This run uses the ASAP7 PDK with modified .lib files. The gates' delay, capacitance and power values were changed, so the results differ from those of the original ASAP7. The other PDK files (.lef, .gds, wire RC) are unchanged.

File: src/rtl/he_ctrl_pkg.sv
// Shared types and defaults for the HE job sequencers.
// BIT_WIDTH_DEF is the default coefficient width; instances override it by parameter.
package he_ctrl_pkg;
  localparam int BIT_WIDTH_DEF = 16;
  localparam int ADDR_W_DEF = 10;
  localparam int WDOG_W_DEF = 8;

  typedef enum logic [2:0] {
    IDLE, RD, RWAIT, ISSUE, PWAIT, WR, FIN, ERR
  } seq_state_e;
endpackage

File: src/rtl/he_wdog.sv
// Saturating watchdog counter. The limit is 2**WDOG_W-1 counted cycles, and
// expired flags the cycle in which the last allowed cycle is being counted.
module he_wdog #(
  parameter int WDOG_W = 8
) (
  input  logic clk,
  input  logic rst,
  input  logic clear,
  input  logic enable,
  output logic expired
);
  localparam logic [WDOG_W-1:0] LIMIT = '1;

  logic [WDOG_W-1:0] cnt;

  // NOTE: state registers take non-blocking assignments so every reader sees the pre-edge value.
  always_ff @(posedge clk) begin
    if (!rst) begin
      cnt <= '0;
    end else if (clear) begin
      cnt <= '0;
    end else if (enable && cnt != LIMIT) begin
      cnt <= cnt + 1'b1;
    end
  end

  assign expired = enable && (cnt >= LIMIT - 1'b1);
endmodule

File: src/rtl/he_scale_seq.sv
// Job sequencer: streams LEN coefficients from RAM through one scale-and-round
// processor and writes the results back, one coefficient in flight at a time.
module he_scale_seq
  import he_ctrl_pkg::*;
#(
  parameter int BIT_WIDTH = BIT_WIDTH_DEF,
  parameter int ADDR_W    = ADDR_W_DEF,
  parameter int WDOG_W    = WDOG_W_DEF
) (
  input  logic                 clk,
  input  logic                 rst,
  input  logic                 start_i,
  input  logic [ADDR_W-1:0]    len_i,
  input  logic [ADDR_W-1:0]    src_i,
  input  logic [ADDR_W-1:0]    dst_i,
  input  logic [BIT_WIDTH-1:0] t_i,
  input  logic [BIT_WIDTH-1:0] q_i,
  output logic                 busy_o,
  output logic                 done_o,
  output logic                 err_o,
  output logic                 rd_en_o,
  output logic [ADDR_W-1:0]    rd_addr_o,
  input  logic [BIT_WIDTH-1:0] rd_data_i,
  output logic                 wr_en_o,
  output logic [ADDR_W-1:0]    wr_addr_o,
  output logic [BIT_WIDTH-1:0] wr_data_o,
  output logic [BIT_WIDTH-1:0] p_t_o,
  output logic [BIT_WIDTH-1:0] p_q_o,
  output logic [BIT_WIDTH-1:0] p_data_o,
  output logic                 p_valid_o,
  input  logic                 p_ready_i,
  input  logic [BIT_WIDTH-1:0] p_data_i,
  input  logic                 p_done_i
);
  seq_state_e state, state_nxt;

  logic [ADDR_W-1:0]    idx, len_q, src_q, dst_q;
  logic [BIT_WIDTH-1:0] t_q, q_q, opnd_q, res_q;
  logic                 wd_clear, wd_enable, wd_expired;

  he_wdog #(.WDOG_W(WDOG_W)) u_wdog (
    .clk     (clk),
    .rst     (rst),
    .clear   (wd_clear),
    .enable  (wd_enable),
    .expired (wd_expired)
  );

  // NOTE: the data registers are reset too, so every output reads 0 straight after reset.
  always_ff @(posedge clk) begin
    if (!rst) begin
      state  <= IDLE;
      idx    <= '0;
      len_q  <= '0;
      src_q  <= '0;
      dst_q  <= '0;
      t_q    <= '0;
      q_q    <= '0;
      opnd_q <= '0;
      res_q  <= '0;
    end else begin
      state <= state_nxt;
      case (state)
        IDLE: if (start_i) begin
          len_q <= len_i;
          src_q <= src_i;
          dst_q <= dst_i;
          t_q   <= t_i;
          q_q   <= q_i;
          idx   <= '0;
        end
        RWAIT:   opnd_q <= rd_data_i;
        PWAIT:   if (p_done_i) res_q <= p_data_i;
        WR:      idx <= idx + 1'b1;
        default: ;
      endcase
    end
  end

  // NOTE: every combinational output gets a default first, so no path can infer a latch.
  always_comb begin
    state_nxt = state;
    busy_o    = (state != IDLE);
    done_o    = 1'b0;
    err_o     = 1'b0;
    rd_en_o   = 1'b0;
    rd_addr_o = '0;
    wr_en_o   = 1'b0;
    wr_addr_o = '0;
    wr_data_o = '0;
    p_data_o  = '0;
    p_valid_o = 1'b0;
    wd_clear  = 1'b0;
    wd_enable = 1'b0;
    case (state)
      IDLE: if (start_i) state_nxt = (len_i == '0) ? FIN : RD;
      RD: begin
        rd_en_o   = 1'b1;
        rd_addr_o = src_q + idx;
        state_nxt = RWAIT;
      end
      RWAIT: state_nxt = ISSUE;
      ISSUE: begin
        wd_enable = 1'b1;
        if (p_ready_i) begin
          p_valid_o = 1'b1;
          p_data_o  = opnd_q;
          wd_clear  = 1'b1;
          state_nxt = PWAIT;
        end
      end
      PWAIT: begin
        wd_enable = 1'b1;
        if (p_done_i)        state_nxt = WR;
        else if (wd_expired) state_nxt = ERR;
      end
      WR: begin
        wr_en_o   = 1'b1;
        wr_addr_o = dst_q + idx;
        wr_data_o = res_q;
        state_nxt = ((idx + 1'b1) == len_q) ? FIN : RD;
      end
      FIN: begin
        done_o    = 1'b1;
        state_nxt = IDLE;
      end
      ERR: begin
        err_o     = 1'b1;
        state_nxt = IDLE;
      end
      default: state_nxt = IDLE;
    endcase
    // The state register still holds the old job during the reset cycle; keep its strobes quiet.
    if (!rst) begin
      busy_o    = 1'b0;
      done_o    = 1'b0;
      err_o     = 1'b0;
      rd_en_o   = 1'b0;
      wr_en_o   = 1'b0;
      p_valid_o = 1'b0;
    end
  end

  assign p_t_o = t_q;
  assign p_q_o = q_q;
endmodule

File: config.mk
export PLATFORM = asap7
export DESIGN_NAME = he_scale_seq
export DESIGN_NICKNAME = d
export VERILOG_FILES = /design/src/rtl/he_ctrl_pkg.sv /design/src/rtl/he_wdog.sv /design/src/rtl/he_scale_seq.sv
export SDC_FILE = /design/constraint.sdc
export NUM_CORES = 1
export LEC_CHECK = 0
export BC_NLDM_LIB_FILES = /design/modified/asap7sc7p5t_AO_RVT_FF_nldm_211120.lib /design/modified/asap7sc7p5t_INVBUF_RVT_FF_nldm_220122.lib /design/modified/asap7sc7p5t_OA_RVT_FF_nldm_211120.lib /design/modified/asap7sc7p5t_SIMPLE_RVT_FF_nldm_211120.lib /design/modified/asap7sc7p5t_SEQ_RVT_FF_nldm_220123.lib
export BUFFER_PORTS_ARGS = -buffer_cell BUFx2_ASAP7_75t_R
export CORE_MARGIN = 2
export CORE_UTILIZATION = 40
export CORNER = BC
export CTS_CLUSTER_DIAMETER = 8
export DETAILED_ROUTE_END_ITERATION = 8
export PLACE_DENSITY_LB_ADDON = 0.12
export RECOVER_POWER = 100
export SLEW_MARGIN = 20
export SYNTH_ARGS = -nofsm -noshare
export SYNTH_HDL_FRONTEND = slang
export SYNTH_SLANG_ARGS = --single-unit
File: constraint.sdc
# times in ps, capacitances in fF
create_clock -name clk -period 515 [get_ports clk]
set_clock_uncertainty 15 [all_clocks]
set_input_delay 154.5 -clock clk [delete_from_list [all_inputs] [get_ports clk]]
set_output_delay 154.5 -clock clk [all_outputs]
set_load 0.5 [all_outputs]
File: asap7_excerpts/config.mk
# Some lines of asap7/config.mk
# The design's config.mk overrides what is set with ?=.
export DONT_USE_CELLS          = *x1p*_ASAP7* *xp*_ASAP7*
export DONT_USE_CELLS          += SDF* ICG*
export IO_PLACER_H             ?= M4
export IO_PLACER_V             ?= M5
export PLACE_DENSITY ?= 0.60
export MIN_ROUTING_LAYER       ?= M2
export MIN_CLK_ROUTING_LAYER   ?= M4
export MAX_ROUTING_LAYER       ?= M7
File: asap7_excerpts/tech.lef
# Some lines of asap7/lef/asap7_tech_1x_201209.lef
LAYER M2
  TYPE ROUTING ;
  DIRECTION HORIZONTAL ;
  WIDTH 0.018 ;
  PITCH 0.045 0.036 ;
END M2
LAYER M3
  TYPE ROUTING ;
  DIRECTION VERTICAL ;
  PITCH 0.036 ;
  WIDTH 0.018 ;
END M3
LAYER M4
  TYPE ROUTING ;
  DIRECTION HORIZONTAL ;
  PITCH 0.048 ;
  WIDTH 0.024 ;
END M4
LAYER M5
  TYPE ROUTING ;
  DIRECTION VERTICAL ;
  PITCH 0.048 ;
  WIDTH 0.024 ;
END M5
LAYER M6
  TYPE ROUTING ;
  DIRECTION HORIZONTAL ;
  PITCH 0.064 ;
  WIDTH 0.032 ;
END M6
LAYER M7
  TYPE ROUTING ;
  DIRECTION VERTICAL ;
  PITCH 0.064 ;
  WIDTH 0.032 ;
  TYPE ROUTING ;
  DIRECTION VERTICAL ;
END M7
# Some lines of asap7/lef/asap7sc7p5t_28_R_1x_220121a.lef
SITE asap7sc7p5t
  CLASS CORE ;
  SIZE 0.054 BY 0.270 ;
END asap7sc7p5t
File: asap7_excerpts/setRC.tcl
# Some lines of asap7/setRC.tcl
# kohm/um and fF/um, for estimates until the routed wires are extracted.
set_layer_rc -layer M2 -resistance 4.62311E-02 -capacitance 1.84542E-01
set_layer_rc -layer M3 -resistance 3.63251E-02 -capacitance 1.53955E-01
set_layer_rc -layer M4 -resistance 2.03083E-02 -capacitance 1.89434E-01
set_layer_rc -layer M5 -resistance 1.93005E-02 -capacitance 1.71593E-01
set_layer_rc -layer M6 -resistance 1.18619E-02 -capacitance 1.76146E-01
set_layer_rc -layer M7 -resistance 1.25311E-02 -capacitance 1.47030E-01
set_wire_rc -signal -resistance 3.23151E-02 -capacitance 1.73323E-01
set_wire_rc -clock -resistance 5.13971E-02 -capacitance 1.44549E-01
File: asap7_excerpts/modified/cells.lib
/* modified .lib: these are not the original PDK's values */
/* An excerpt, not the whole library; the values are the modified ones that the flow read. It holds,
   for a selection of cell families, the type with the most instances after synthesis of the first
   run. Some cells of the worst setup path after synthesis of the first run are included. Some of
   that path's arcs have their delay table, with only the index points near the path's slews and
   loads. Of an arc's conditions, only those that set its delay on the path are kept. Further tables
   are examples, with their first few index points only. All files have the units and conditions of
   the first. Everything else is left out. */
/* /design/modified/asap7sc7p5t_AO_RVT_FF_nldm_211120.lib (modified) */
library (asap7sc7p5t_AO_RVT_FF_nldm_211120) {
  delay_model : table_lookup;
  capacitive_load_unit (1,ff);
  leakage_power_unit : "1pW";
  time_unit : "1ps";
  voltage_unit : "1V";
  nom_voltage : 0.77;
  lu_table_template (delay_template_7x7_x1) {
    variable_1 : input_net_transition;
    variable_2 : total_output_net_capacitance;
  }
  cell (AO21x1_ASAP7_75t_R) {
    area : 0.08748;
    leakage_power () {
      value : 82.0151;
    }
    pin (Y) {
      direction : output;
      function : "(A1 * A2) + (B)";
      timing () {
        related_pin : "B";
        timing_sense : positive_unate;
        timing_type : combinational;
        when : "(!A1 * A2)";
        cell_fall (delay_template_7x7_x1) {
          index_1 ("5, 10, 20");
          index_2 ("0.72, 1.44");
          values ( \
            "15.2856, 17.5123", \
            "16.4227, 18.6511", \
            "18.5531, 20.8036" \
          );
        }
      }
    }
    pin (A1) {
      direction : input;
      capacitance : 0.73781;
    }
    pin (A2) {
      direction : input;
      capacitance : 0.754666;
    }
    pin (B) {
      direction : input;
      capacitance : 0.755011;
    }
  }
}
/* /design/modified/asap7sc7p5t_INVBUF_RVT_FF_nldm_220122.lib (modified) */
library (asap7sc7p5t_INVBUF_RVT_FF_nldm_211120) {
  lu_table_template (delay_template_7x7_x1) {
    variable_1 : input_net_transition;
    variable_2 : total_output_net_capacitance;
  }
  cell (BUFx2_ASAP7_75t_R) {
    area : 0.0729;
    leakage_power () {
      value : 100.895;
    }
    pin (Y) {
      direction : output;
      function : "A";
      timing () {
        related_pin : "A";
        timing_sense : positive_unate;
        timing_type : combinational;
        cell_rise (delay_template_7x7_x1) {
          index_1 ("5, 10, 20");
          index_2 ("1.44, 2.88, 5.76");
          values ( \
            "13.0897, 15.4487, 19.6318", \
            "14.6625, 17.0155, 21.2012", \
            "17.4499, 19.7882, 23.9633" \
          );
        }
      }
    }
    pin (A) {
      direction : input;
      capacitance : 0.594353;
    }
  }
  cell (INVx1_ASAP7_75t_R) {
    area : 0.04374;
    leakage_power () {
      value : 40.7702;
    }
    pin (Y) {
      direction : output;
      function : "!A";
      timing () {
        related_pin : "A";
        timing_sense : negative_unate;
        timing_type : combinational;
        cell_rise (delay_template_7x7_x1) {
          index_1 ("5, 10");
          index_2 ("0.72, 1.44, 2.88");
          values ( \
            "4.68473, 6.46604, 9.95413", \
            "6.01789, 7.98289, 11.4553" \
          );
        }
      }
    }
    pin (A) {
      direction : input;
      capacitance : 0.861482;
    }
  }
}
/* /design/modified/asap7sc7p5t_OA_RVT_FF_nldm_211120.lib (modified) */
library (asap7sc7p5t_OA_RVT_FF_nldm_211120) {
  lu_table_template (delay_template_7x7_x1) {
    variable_1 : input_net_transition;
    variable_2 : total_output_net_capacitance;
  }
  power_lut_template (power_template_7x7_x1) {
    variable_1 : input_transition_time;
    variable_2 : total_output_net_capacitance;
  }
  cell (OA211x2_ASAP7_75t_R) {
    area : 0.11664;
    leakage_power () {
      value : 161.509;
    }
    pin (Y) {
      direction : output;
      function : "(A1 * B * C) + (A2 * B * C)";
      internal_power () {
        related_pin : "C";
        when : "(!A1 * A2 * B)";
        rise_power (power_template_7x7_x1) {
          index_1 ("5, 10");
          index_2 ("1.44, 2.88, 5.76");
          values ( \
            "0.326526, 0.335062, 0.3482", \
            "0.323498, 0.331745, 0.344997" \
          );
        }
      }
    }
    pin (A1) {
      direction : input;
      capacitance : 0.546578;
    }
    pin (A2) {
      direction : input;
      capacitance : 0.576123;
    }
    pin (B) {
      direction : input;
      capacitance : 0.441387;
    }
    pin (C) {
      direction : input;
      capacitance : 0.451734;
    }
  }
  cell (OA22x2_ASAP7_75t_R) {
    area : 0.1458;
    pin (Y) {
      direction : output;
      function : "(A1 * B1) + (A1 * B2) + (A2 * B1) + (A2 * B2)";
      timing () {
        related_pin : "B2";
        timing_sense : positive_unate;
        timing_type : combinational;
        when : "(A1 * A2 * !B1)";
        cell_fall (delay_template_7x7_x1) {
          index_1 ("20, 40");
          index_2 ("1.44, 2.88, 5.76");
          values ( \
            "33.4723, 37.0459, 42.9322", \
            "41.345, 45.0244, 51.0074" \
          );
        }
      }
    }
    pin (A1) {
      direction : input;
      capacitance : 0.616922;
    }
    pin (A2) {
      direction : input;
      capacitance : 0.656087;
    }
    pin (B1) {
      direction : input;
      capacitance : 0.568835;
    }
    pin (B2) {
      direction : input;
      capacitance : 0.624388;
    }
  }
}
/* /design/modified/asap7sc7p5t_SIMPLE_RVT_FF_nldm_211120.lib (modified) */
library (asap7sc7p5t_SIMPLE_RVT_FF_nldm_250407) {
  lu_table_template (delay_template_7x7) {
    variable_1 : input_net_transition;
    variable_2 : total_output_net_capacitance;
  }
  power_lut_template (power_template_7x7) {
    variable_1 : input_transition_time;
    variable_2 : total_output_net_capacitance;
  }
  cell (AND2x2_ASAP7_75t_R) {
    area : 0.08748;
    cell_leakage_power : 163.587;
    leakage_power () {
      value : 163.587;
    }
    pin (Y) {
      direction : output;
      function : "(A * B)";
      timing () {
        related_pin : "B";
        timing_sense : positive_unate;
        timing_type : combinational;
        cell_rise (delay_template_7x7) {
          index_1 ("5, 10");
          index_2 ("1.44, 2.88");
          values ( \
            "13.0973, 15.3576", \
            "14.4067, 16.6571" \
          );
        }
      }
    }
    pin (A) {
      direction : input;
      capacitance : 0.576838;
    }
    pin (B) {
      direction : input;
      capacitance : 0.588551;
    }
  }
  cell (MAJx2_ASAP7_75t_R) {
    area : 0.13122;
    cell_leakage_power : 176.069;
    leakage_power () {
      value : 176.069;
    }
    pin (Y) {
      direction : output;
      function : "(A * B) + (A * C) + (B * C)";
      timing () {
        related_pin : "C";
        timing_sense : positive_unate;
        timing_type : combinational;
        when : "(!A * B)";
        cell_fall (delay_template_7x7) {
          index_1 ("5, 10, 20, 40, 80");
          index_2 ("1.44, 2.88");
          values ( \
            "18.8943, 21.3631", \
            "20.2077, 22.6742", \
            "22.5768, 25.0381", \
            "26.3986, 28.9255", \
            "31.9041, 34.5728" \
          );
        }
      }
    }
    pin (A) {
      direction : input;
      capacitance : 0.699694;
    }
    pin (B) {
      direction : input;
      capacitance : 1.32574;
    }
    pin (C) {
      direction : input;
      capacitance : 1.14168;
    }
  }
  cell (NAND2x1_ASAP7_75t_R) {
    area : 0.08748;
    cell_leakage_power : 94.1994;
    leakage_power () {
      value : 94.1994;
    }
    pin (Y) {
      direction : output;
      function : "(!A) + (!B)";
      timing () {
        related_pin : "A";
        timing_sense : negative_unate;
        timing_type : combinational;
        cell_rise (delay_template_7x7) {
          index_1 ("5, 10, 20");
          index_2 ("0.72, 1.44, 2.88");
          values ( \
            "6.35905, 8.0009, 11.1924", \
            "7.70306, 9.35472, 12.568", \
            "10.0813, 12.0465, 15.3865" \
          );
        }
      }
      internal_power () {
        related_pin : "B";
        rise_power (power_template_7x7) {
          index_1 ("5, 10");
          index_2 ("0.72, 1.44");
          values ( \
            "0.256402, 0.28033", \
            "0.233854, 0.254614" \
          );
        }
      }
    }
    pin (A) {
      direction : input;
      capacitance : 1.51057;
    }
    pin (B) {
      direction : input;
      capacitance : 1.51277;
    }
  }
  cell (NOR2x1_ASAP7_75t_R) {
    area : 0.08748;
    cell_leakage_power : 77.5252;
    leakage_power () {
      value : 77.5252;
    }
    pin (Y) {
      direction : output;
      function : "(!A * !B)";
      timing () {
        related_pin : "A";
        timing_sense : negative_unate;
        timing_type : combinational;
        cell_rise (delay_template_7x7) {
          index_1 ("5, 10");
          index_2 ("0.72, 1.44");
          values ( \
            "7.00172, 8.95111", \
            "8.25938, 10.271" \
          );
        }
      }
    }
    pin (A) {
      direction : input;
      capacitance : 1.56879;
    }
    pin (B) {
      direction : input;
      capacitance : 1.59003;
    }
  }
  cell (OR3x1_ASAP7_75t_R) {
    area : 0.08748;
    cell_leakage_power : 83.7277;
    leakage_power () {
      value : 83.7277;
    }
    pin (Y) {
      direction : output;
      function : "(A) + (B) + (C)";
      timing () {
        related_pin : "A";
        timing_sense : positive_unate;
        timing_type : combinational;
        cell_rise (delay_template_7x7) {
          index_1 ("5, 10, 20");
          index_2 ("0.72, 1.44, 2.88");
          values ( \
            "9.48625, 11.4628, 15.1675", \
            "10.8226, 12.8016, 16.5135", \
            "12.6479, 14.6555, 18.4181" \
          );
        }
      }
    }
    pin (A) {
      direction : input;
      capacitance : 0.882488;
    }
    pin (B) {
      direction : input;
      capacitance : 0.827802;
    }
    pin (C) {
      direction : input;
      capacitance : 0.872462;
    }
  }
  cell (XNOR2x2_ASAP7_75t_R) {
    area : 0.16038;
    cell_leakage_power : 143.559;
    leakage_power () {
      value : 143.559;
    }
    pin (Y) {
      direction : output;
      function : "(A * B) + (!A * !B)";
      timing () {
        related_pin : "B";
        timing_sense : non_unate;
        timing_type : combinational;
        cell_rise (delay_template_7x7) {
          index_1 ("5, 10, 20");
          index_2 ("1.44, 2.88, 5.76");
          values ( \
            "16.2243, 18.0428, 21.2924", \
            "17.3984, 19.2113, 22.4648", \
            "19.5058, 21.3176, 24.5736" \
          );
        }
      }
    }
    pin (A) {
      direction : input;
      capacitance : 1.2554;
    }
    pin (B) {
      direction : input;
      capacitance : 1.17663;
    }
  }
}
/* /design/modified/asap7sc7p5t_SEQ_RVT_FF_nldm_220123.lib (modified) */
library (asap7sc7p5t_SEQ_RVT_FF_nldm_220123) {
  lu_table_template (delay_template_7x7) {
    variable_1 : input_net_transition;
    variable_2 : total_output_net_capacitance;
  }
  power_lut_template (passive_power_template_7x1) {
    variable_1 : input_transition_time;
  }
  cell (DFFHQNx1_ASAP7_75t_R) {
    area : 0.2916;
    leakage_power () {
      value : 176.317;
    }
    pin (QN) {
      direction : output;
      function : "IQN";
      timing () {
        related_pin : "CLK";
        timing_sense : non_unate;
        timing_type : rising_edge;
        cell_fall (delay_template_7x7) {
          index_1 ("5, 10");
          index_2 ("2.88, 5.76, 11.52");
          values ( \
            "38.2403, 46.3915, 59.9869", \
            "39.6474, 47.7977, 61.3795" \
          );
        }
      }
    }
    pin (CLK) {
      direction : input;
      capacitance : 0.636852;
      internal_power () {
        when : "(!D * !QN)";
        fall_power (passive_power_template_7x1) {
          index_1 ("5, 10, 20");
          values ( \
            "0.919722, 0.912298, 0.905691" \
          );
        }
      }
    }
    pin (D) {
      direction : input;
      capacitance : 0.758047;
    }
    ff (IQN,IQNN) {
      clocked_on : "CLK";
      next_state : "!D";
    }
  }
}
Results with the modified .lib:
== Use of the excerpt's cells after synthesis of the first run ==
{| class="wikitable"
|+ Instances and area
! library cell !! number !! area of all instances (um^2)
|-
| DFFHQNx1 || 115 || 33.534
|-
| OA211x2 || 101 || 11.781
|-
| NAND2x1 || 76 || 6.648
|-
| BUFx2 || 62 || 4.520
|-
| INVx1 || 57 || 2.493
|-
| NOR2x1 || 52 || 4.549
|-
| AO21x1 || 46 || 4.024
|-
| XNOR2x2 || 35 || 5.613
|-
| AND2x2 || 26 || 2.274
|-
| MAJx2 || 10 || 1.312
|-
| OR3x1 || 10 || 0.875
|-
| OA22x2 || 5 || 0.729
|-
| other types (28) || 115 || 14.259
|-
| total || 710 || 92.612
|}

== Cell delays on the worst setup path before layout of the first run ==
Ideal clock, no wire load.

* Path type: register to output
* Clock arrival at the launching flip-flop: 0.0 ps

{| class="wikitable"
|+ Arcs
! library cell !! timing arc !! edges !! input slew (ps) !! fanout !! output load (fF) !! arc delay (ps)
|-
| DFFHQNx1 || CLK to QN || rise to fall || 0.0 || 5 || 6.28 || 46.2
|-
| OA22x2 || B2 to Y || fall to fall || 37.3 || 2 || 1.92 || 41.5
|-
| AO21x1 || B to Y || fall to fall || 15.1 || 1 || 1.14 || 18.8
|-
| MAJx2 || C to Y || fall to fall || 10.1 || 1 || 0.86 || 19.2
|-
| INVx1 || A to Y || fall to rise || 7.3 || 1 || 1.75 || 7.9
|-
| FAx1 || CI to CON || rise to fall || 11.4 || 2 || 2.39 || 19.3
|-
| MAJx2 || C to Y || fall to fall || 32.6 || 1 || 1.14 || 24.5
|-
| MAJx2 || C to Y || fall to fall || 8.0 || 2 || 2.40 || 21.3
|-
| MAJx2 || C to Y || fall to fall || 11.5 || 1 || 1.14 || 20.0
|-
| MAJx2 || C to Y || fall to fall || 8.1 || 1 || 1.07 || 19.1
|-
| XNOR2x2 || B to Y || fall to rise || 8.2 || 1 || 0.59 || 15.9
|-
| AND2x2 || B to Y || rise to rise || 5.2 || 1 || 0.50 || 11.7
|}

* Arrival time: 265.4 ps
* Data required time: 345.5 ps
* Slack: 80.1 ps

Results with the modified .lib:
==> metrics.txt, run 1 <==
status=completed; Mapped Avg Cell Area=0.130 sq um; total CTS buffers=17; Placed Cells=954; largest net degree at the start of global routing=69; # IOs=189; Sw Share=0.325; gr usage total=0.0739; hold crit path type=register to register; Multi-input gate area=51.4 sq um; Mapped Nets=812; share of layout cells above drive strength 1=0.523; Final ANT Viol Nets=0; part of the power in registers=0.394; GRT Residual Overflow=0; worst vdd ir=4970 uV; Area Growth Syn to Fin=20.5%; Vias/cell=6.97; Max FO, Critical Path=2; synthesized cell area=92.6 sq um; top cells by area, synth=DFFHQNx1 (36%), OA211x2 (13%), NAND2x1 (7.2%); hold bufs inserted after CTS=0; Die W=19.2 um; ant diodes=0; synth unique cells=40; die height=19.2 um; FMAX=1990 MHz; Pleak=87.2 nW; Finished Layout Cells=988; TritonRoute pass-1 iters=4; register area=33.5 sq um; first-pass GRT wire length=3480 um; die area=369 sq um; Critical Path RT=346 ps; PortBufs=188; Post-Synthesis Cells=710; vias in the first global route=6623; worst skew pair latency=64 ps; post-synthesis xor/xnor area fraction=0.0849; cell taking the most area after synthesis=DFFHQNx1; Detailed Route Iter0 Violations=126; max cap viols=0; Switch Pwr=0.000610 W; final core utilization=0.497; drt total wl=2280 um; post-synthesis register bit count=115; Worst setup EP type=output pin; Layout fillers=1199; CTS tree=built; CTS root buffer=BUFx4; vias=6884; Slew Limit Fails=0; deepest clock path buffer count=2; # rows=55; Slew @ Worst Pin=241 ps; Initial Utilization=0.412; Gate power share=0.359; Final Cycle Share=0.975; post-layout min period=502 ps; DR WL/cell=2.31 um; drc violations=0; TNS Setup=0 ps; main combinational cell family by area after synthesis=compound AO/OA/AOI/OAI gates; DP HPWL=1740 um; Worst slew margin=0.247; clk slew on worst S/H paths=14 ps; P_int=0.00127 W; Final Power=0.00188 W; simple-gate share of the synthesized area=0.202; core area=225 sq um; Critical Path AT=332 ps; RD Place Congestion=0.558; WS Path Type=register to output pin; Final Hold Viols=0; Clock Power Share=0.247; Syn. warnings=1; compound-gate portion of the synthesized area=0.247; unrepaired setup endpoints after global routing=no; pwr dens=16800 nW/um^2; CP Launch Type=register; sequential area share after synthesis=0.362; clk sink count=115; Final #Nets=967; depth of the CTS H-tree=4; post-synthesis adder-cell area fraction=0.0208; share of the synthesized area in the top cell type=0.362; Setup-failing EPs final=0
==> metrics by stage <==
| stage | hold WS (ps) | setup WS, ps | instance area (sq um) |
|---|---|---|---|
| detailed placement | 23.3 | 58.8 | 106 |
| floorplan | 21.8 | 80.1 | 92.6 |
| CTS | 23.5 | 5.00 | 112 |
| global route | 23.8 | 1.55 | 112 |
| finish | 23.2 | 13.1 | 112 |
| global placement | 23.5 | 60.1 | 106 |
==> area by class of cell <==
class | count | share of cell area
multi-input combinational | 470 | 0.461
inverter | 57 | 0.0223
timing repair buffer | 204 | 0.135
clock buffer | 17 | 0.0302
clock inverter | 15 | 0.0226
sequential | 115 | 0.301
tap | 110 | 0.0288
==> per-layer routing <==
layer  global-route usage  vias to the layer above  wire length [um]
M7                      0                        -                 0
M6                      0                        0                 0
M5                 0.0369                        0               171
M4                 0.0524                      122               313
M3                  0.133                      398               994
M2                  0.144                     3635               800
M1                      -                     2729                 -
==> logic make-up after synthesis <==
group | Yosys count
simple gates | 209
flops | 115
buf+inv | 125
fa+ha+maj | 13
compound gates | 199
xor+xnor | 49
==> cells in the mapped netlist <==
master	count
AND2x2	26
AND3x1	23
AND4x1	2
AND4x2	3
AND5x1	1
AO211x2	1
AO21x1	46
AO221x1	2
AO222x2	2
AO22x1	1
AO31x2	2
AO32x1	2
AOI211x1	5
AOI21x1	10
AOI221x1	1
BUFx2	62
BUFx3	3
BUFx4f	1
BUFx6f	2
DFFHQNx1	115
FAx1	3
INVx1	57
MAJx2	10
NAND2x1	76
NAND2x2	1
NOR2x1	52
OA211x2	101
OA21x2	13
OA221x2	1
OA22x2	5
OAI21x1	5
OAI22x1	2
OR2x2	6
OR3x1	10
OR3x2	1
OR3x4	1
OR4x1	4
OR5x1	3
XNOR2x2	35
XOR2x2	14
==> critical path: stages (launching register included) <==
cell and delay, ps:
DFFHQNx2 40, OA22x2 33, AO21x1 19, MAJx2 19, INVx1 8, FAx1 20, MAJx2 25, MAJx2 22
MAJx2 20, MAJx2 19, XNOR2x2 16, AND2x2 12, BUFx2 12
==> sequential cells by signal, indices dropped and copies added (netlist names) <==
register,count
res_q,16
p_q_o,16
dst_q,10
opnd_q,16
src_q,10
len_q,10
p_t_o,16
idx,10
state,3
u_wdog.cnt,8
==> power by group through the flow <==
stage	sequential (W)	clock (W)	combinational (W)
2_1_floorplan	0.000716	0	0.000610
3_5_place_dp	0.000757	0	0.000667
6_report	0.000739	0.000463	0.000674
3_3_place_gp	0.000757	0	0.000662
5_1_grt	0.000745	0.000480	0.000707
4_1_cts	0.000741	0.000468	0.000674
==> cell usage in the layout (no fill, tap or decap), types with 3 or more instances in the layout <==
cell type / count
OA21x2: 13
MAJx2: 10
AOI211x1: 5
BUFx10: 16
AO21x1: 46
OR4x1: 4
OR2x2: 6
AND3x1: 23
BUFx3: 10
CKINVDCx5p33: 4
DFFHQNx1: 114
OR5x1: 3
AND2x2: 26
AND4x2: 3
NAND2x1: 76
BUFx2: 194
INVx5: 5
XNOR2x2: 35
INVx1: 57
XOR2x2: 14
FAx1: 3
AOI21x1: 10
OR3x1: 10
OAI21x1: 5
OA22x2: 5
OA211x2: 101
NOR2x1: 52
==> worst paths after layout <==
kind | startpoint | to | slack [ps] | cells after the start
min | u_wdog.cnt[7] | u_wdog.cnt[7] | 23 | 1
max reg2reg | state[2] | dst_q[6] | 95 | 4
max | src_q[1] | rd_addr_o[8] | 13 | 12
min reg2reg | u_wdog.cnt[7] | u_wdog.cnt[7] | 23 | 1
==> timing repair <==
| action | 4_1_cts | 5_1_grt |
|---|---|---|
| setup buffers | 1 | 1 |
| pin swaps | 0 | 0 |
| resized for setup | 1 | 0 |
| endpoints found under the setup margin | 1 | 1 |
Power figures use the tool's default switching activity.
==> inputs of run 2 (changes only) <==
- CORE_UTILIZATION: 40 -> 49
Results with the modified .lib:
==> run 2 against run 1 <==
Flip-flop and latch count is the same. Critical path type unchanged. Count of clock-buffer cells in the layout increased by 1. Register-to-register slack worse by 51 ps. Routed wire length decreased by 2.2%.
==> metrics.txt, run 2 (synthesis results as in run 1) <==
clk sink count=115; deepest clock path buffer count=2; clk slew on worst S/H paths=13 ps; worst r2r src=state[2]; vias in the first global route=6658; sum of routed wire segments on M2=753 um; Final Cycle Share=0.976; ant diodes=0; FF-to-FF path depth=5; Crit Reg-Reg Endpoint=p_q_o[9]; commonest non-fill, non-tap cell in the layout=BUFx2; Pleak=87.0 nW; Layout fillers=994; Vias/cell=7.12; hold crit path type=register to register; GRT Residual Overflow=0; die height=17.7 um; CTS root buffer=BUFx4; Setup-failing EPs final=0; unrepaired setup endpoints after global routing=no; TritonRoute pass-1 iters=4; M3 Wirelength=1020 um; Top delay family on crit path=adder cells; RD Place Congestion=0.572; most frequent cells in the layout=BUFx2 (193), DFFHQNx1 (113), OA211x2 (101), NAND2x1 (76), INVx1 (57); worst setup margin=12.6 ps; slack of the worst reg-to-reg path=44 ps; post-layout min period=502 ps; Sw Share=0.320; Area Growth Syn to Fin=18.9%; Slew Limit Fails=0; vias=6952; # IOs=189; largest net degree at the start of global routing=97; DR WL M4=308 um; status=completed; DP HPWL=1670 um; Final Hold Viols=0; TNS Setup=0 ps; cell repeated most along the worst path=MAJx2; CP Launch Type=register; WS Path Type=register to output pin; P_int=0.00127 W; depth of the CTS H-tree=4; Final ANT Viol Nets=0; worst vdd ir=4350 uV; CP bufs+invs=2; Worst setup EP type=output pin; worst hold start=u_wdog.cnt[7]; max cap viols=0; hold bufs inserted after CTS=0; Gate power share=0.362; Max FO, Critical Path=4; Worst slew margin=0.120; Die W=17.7 um; Hold Path Sink=u_wdog.cnt[7]; pwr dens=16900 nW/um^2; Final #Nets=965; total CTS buffers=17; CP max stage delay=43 ps; Max stage delay cell, worst path=DFFHQNx2; Critical Path RT=346 ps; DR WL/cell=2.28 um; drc violations=0; worst skew pair latency=67 ps; Clock Power Share=0.241; CP Depth=12; CTS tree=built; Hold Path Depth=1; crit path cell chain=OA22x2 -> AO21x1 -> MAJx2 -> INVx1 -> FAx1 -> MAJx2 -> MAJx2 -> MAJx2 -> MAJx2 -> XNOR2x2 -> AND2x2 -> BUFx2; drt total wl=2230 um; pre-CTS setup slack=58.6 ps; die area=315 sq um; FMAX=1990 MHz; core area=184 sq um; part of the power in registers=0.397; gr usage total=0.0848; Switch Pwr=0.000596 W; Critical Path AT=333 ps; Initial Utilization=0.502; Slew @ Worst Pin=282 ps; Detailed Route Iter0 Violations=196; # rows=50; share of layout cells above drive strength 1=0.523; first-pass GRT wire length=3460 um; PortBufs=188
==> run 2: per-stage QoR <==
stage	instance area, sq um	power, W	hold WS [ps]	util	std cells
after CTS	110	0.00187	24.1	0.597	974
after detailed placement	105	0.00142	23.3	0.570	941
final	110	0.00187	23.6	0.597	976
after global placement	105	0.00141	24.1	0.570	941
after global routing	110	0.00192	24.8	0.597	976
after floorplan	92.6	0.00133	21.8	-	710
==> run 2: worst reg2reg max path, stage delays in order (launching register included) <==
cell and delay (ps):
DFFHQNx1 68, AND3x1 32, BUFx2 55, NAND2x1 98, BUFx2 102, OA211x2 97
==> run 2: worst max-delay path by stage <==
stage             start           end  slack (ps)
2_1_floorplan  src_q[1]  rd_addr_o[8]          80
3_3_place_gp   src_q[1]  rd_addr_o[8]          60
3_5_place_dp   src_q[1]  rd_addr_o[8]          59
4_1_cts        src_q[0]  rd_addr_o[8]           5
5_1_grt        src_q[0]  rd_addr_o[8]           2
6_report       src_q[0]  rd_addr_o[8]          13
==> run 2: final cells by class <==
cell class	count	area, sq um	area share
Timing Repair Buffer	202	14.9	0.135
Tap cell	100	2.92	0.0265
Clock buffer	18	3.47	0.0315
Inverter	57	2.49	0.0226
Sequential cell	115	33.6	0.305
Clock inverter	14	1.46	0.0132
Multi-Input combinational cell	470	51.4	0.467
==> run 2: timing repair <==
action | CTS | global route
cloned | 0 | 0
pin swaps | 0 | 0
setup buffers | 1 | 2
setup endpoints to repair | 1 | 1
gates resized for setup | 1 | 1
==> run 2: per-layer routing <==
metal / track usage / part of all wire
M2: 0.160 / 0.34
M3: 0.157 / 0.46
M4: 0.0620 / 0.14
M5: 0.0404 / 0.064
M6: 0 / 0
M7: 0 / 0
==> run 2: power groups by stage <==
stage          Clock (W)  Combinational [W]  Sequential, W
2_1_floorplan          0           0.000610       0.000716
3_3_place_gp           0           0.000658       0.000756
3_5_place_dp           0           0.000666       0.000757
4_1_cts         0.000452           0.000672       0.000741
5_1_grt         0.000467           0.000707       0.000747
6_report        0.000450           0.000676       0.000740
==> inputs of run 3 (changes only) <==
- SYNTH_HIERARCHICAL: default -> 1
- SYNTH_MINIMUM_KEEP_SIZE: default -> 0
- clock period: 515 -> 615 ps (I/O delays scaled with it)
Results with the modified .lib:
==> run 3 against run 2 <==
Combinational power fell by 20%. Die area decreased by 0.26%. Final area is 0.68% lower. Routed wire length decreased by 0.72%. Synthesized cell count rose by 1.1%. Sequential share of layout area grew 0.18 points. Largest cell class unchanged. Largest power group unchanged.
==> metrics.txt, run 3 <==
status=completed; Post-Synthesis Cells=718; most frequent cells in the layout=BUFx2 (193), DFFHQNx1 (115), OA211x2 (104), NAND2x1 (69), INVx1 (61); Final Cycle Share=0.912; # rows=50; vias=6926; Mapped Nets=819; Syn. warnings=33; Vias/cell=7.07; Mapped Avg Cell Area=0.129 sq um; crit path cell chain=OR2x2 -> INVx1 -> FAx1 -> MAJx2 -> OA221x2 -> OR3x1 -> MAJx2 -> MAJx2 -> XNOR2x2 -> AND2x2 -> BUFx2; TritonRoute pass-1 iters=4; die height=17.7 um; RD Place Congestion=0.565; first-pass GRT wire length=3440 um; Hold Path Depth=2; sequential area share after synthesis=0.363; Initial Utilization=0.500; worst vdd ir=5110 uV; vias in the first global route=6699; main combinational cell family by area after synthesis=compound AO/OA/AOI/OAI gates; depth of the CTS H-tree=4; PortBufs=188; Post-CTS Setup Bufs=0; deepest clock path buffer count=2; die area=314 sq um; Final Hold Viols=0; share of flip-flops with an asynchronous set or reset=0; CTS tree=built; Worst setup EP type=output pin; hold crit path type=register to register; most common cell in the netlist=DFFHQNx1; synthesized cell area=92.3 sq um; Max FO, Critical Path=12; synth unique cells=35; ant diodes=0; post-layout min period=561 ps; max cap viols=0; DP HPWL=1650 um; compound-gate portion of the synthesized area=0.239; # resized after CTS=0; TNS Setup=0 ps; DR WL M4=269 um; DR WL/cell=2.26 um; Primary FF master, synth=DFFHQNx1; clk slew on worst S/H paths=13 ps; largest net degree at the start of global routing=55; share of the synthesized area in the top cell type=0.363; drc violations=0; Setup-failing EPs final=0; Critical Path AT=361 ps; post-synthesis adder-cell area fraction=0.0215; total CTS buffers=17; post-synthesis register bit count=115; Die W=17.7 um; worst skew pair latency=64 ps; Pleak=87.2 nW; share of layout cells above drive strength 1=0.513; Layout fillers=1017; Slew Limit Fails=0; CP max stage delay=65 ps; top cells by area, synth=DFFHQNx1 (36%), OA211x2 (13%), NAND2x1 (6.5%); gr usage total=0.0836; sum of routed wire segments on M2=799 um; most common library cells after synthesis=DFFHQNx1 (115), OA211x2 (104), NAND2x1 (69); post-synthesis xor/xnor area fraction=0.0752; M3 Wirelength=991 um; Final #Nets=968; unrepaired setup endpoints after global routing=no; drt total wl=2210 um; Detailed Route Iter0 Violations=182; simple-gate share of the synthesized area=0.216; Max stage delay cell, worst path=DFFHQNx1; cell repeated most along the worst path=MAJx2; FF-to-FF path depth=5; hold bufs inserted after CTS=0; Final Power=0.00152 W; Final ANT Viol Nets=0; GRT Residual Overflow=0; CTS root buffer=BUFx4; WS Path Type=register to output pin; Area Growth Syn to Fin=18.5%; Worst slew margin=0.252; CP Launch Type=register; commonest non-fill, non-tap cell in the layout=BUFx2; Slew @ Worst Pin=239 ps; cell taking the most area after synthesis=DFFHQNx1; FMAX=1780 MHz; clk sink count=115; core area=184 sq um; # IOs=189; Critical Path RT=416 ps; pwr dens=13900 nW/um^2
## run 3: worst max-delay path: cells and delay by family (launching register included)
family	cells	cell delay, ps
compound gates	1	35
xor+xnor	1	17
fa+ha+maj	4	90
buf+inv	2	22
flops	1	65
simple gates	3	68
## run 3: area by class of cell
class                           count  area [sq um]  area share
Sequential cell                   115          33.5       0.307
Inverter                           62          2.73      0.0249
Clock buffer                       17          3.37      0.0308
Timing Repair Buffer              195          14.2       0.130
Clock inverter                     14          1.69      0.0155
Multi-Input combinational cell    476          50.9       0.465
Tap cell                          100          2.92      0.0267
## run 3: path summary, 6_finish.rpt
kind                               startpoint            end  slack, ps
worst max-delay path                   idx[0]   rd_addr_o[8]         54
worst min-delay path            u_wdog/cnt[1]  u_wdog/cnt[1]         36
worst max register to register       state[1]       src_q[8]        155
worst min register to register  u_wdog/cnt[1]  u_wdog/cnt[1]         36
## run 3: cell families (layout without fill, tap and decap cells)
group | count (synthesis) | count (layout)
AOI/OAI and AO/OA | 195 | 195
DFF | 115 | 115
adders and majority gates | 14 | 14
buffers and inverters | 127 | 288
xor gates and xnor gates | 43 | 43
and+or+nand+nor | 224 | 224
## run 3: routing by layer
metal | vias to the layer above | global-route usage
M6 | 0 | 0
M4 | 143 | 0.0574
M1 | 2737 | -
M3 | 400 | 0.155
M7 | - | 0
M5 | 2 | 0.0384
M2 | 3644 | 0.162
## run 3: stage by stage
| step | cell area, sq um | hold WS [ps] | utilization | worst slack [ps] | cells |
|---|---|---|---|---|---|
| 6_report | 109 | 36.1 | 0.593 | 54.1 | 979 |
| 5_1_grt | 109 | 37.4 | 0.593 | 41.5 | 979 |
| 4_1_cts | 110 | 36.1 | 0.594 | 51.9 | 979 |
| 3_5_place_dp | 105 | 35.7 | 0.567 | 85.0 | 948 |
| 3_3_place_gp | 105 | 35.1 | 0.567 | 87.1 | 948 |
| 2_1_floorplan | 92.3 | 34.1 | - | 123 | 718 |
## run 3: power breakdown
part           switching, W  internal [W]  total [W]
sequential        0.0000833      0.000523   0.000606
clock              0.000163      0.000210   0.000373
combinational      0.000242      0.000302   0.000544
total              0.000489       0.00103    0.00152
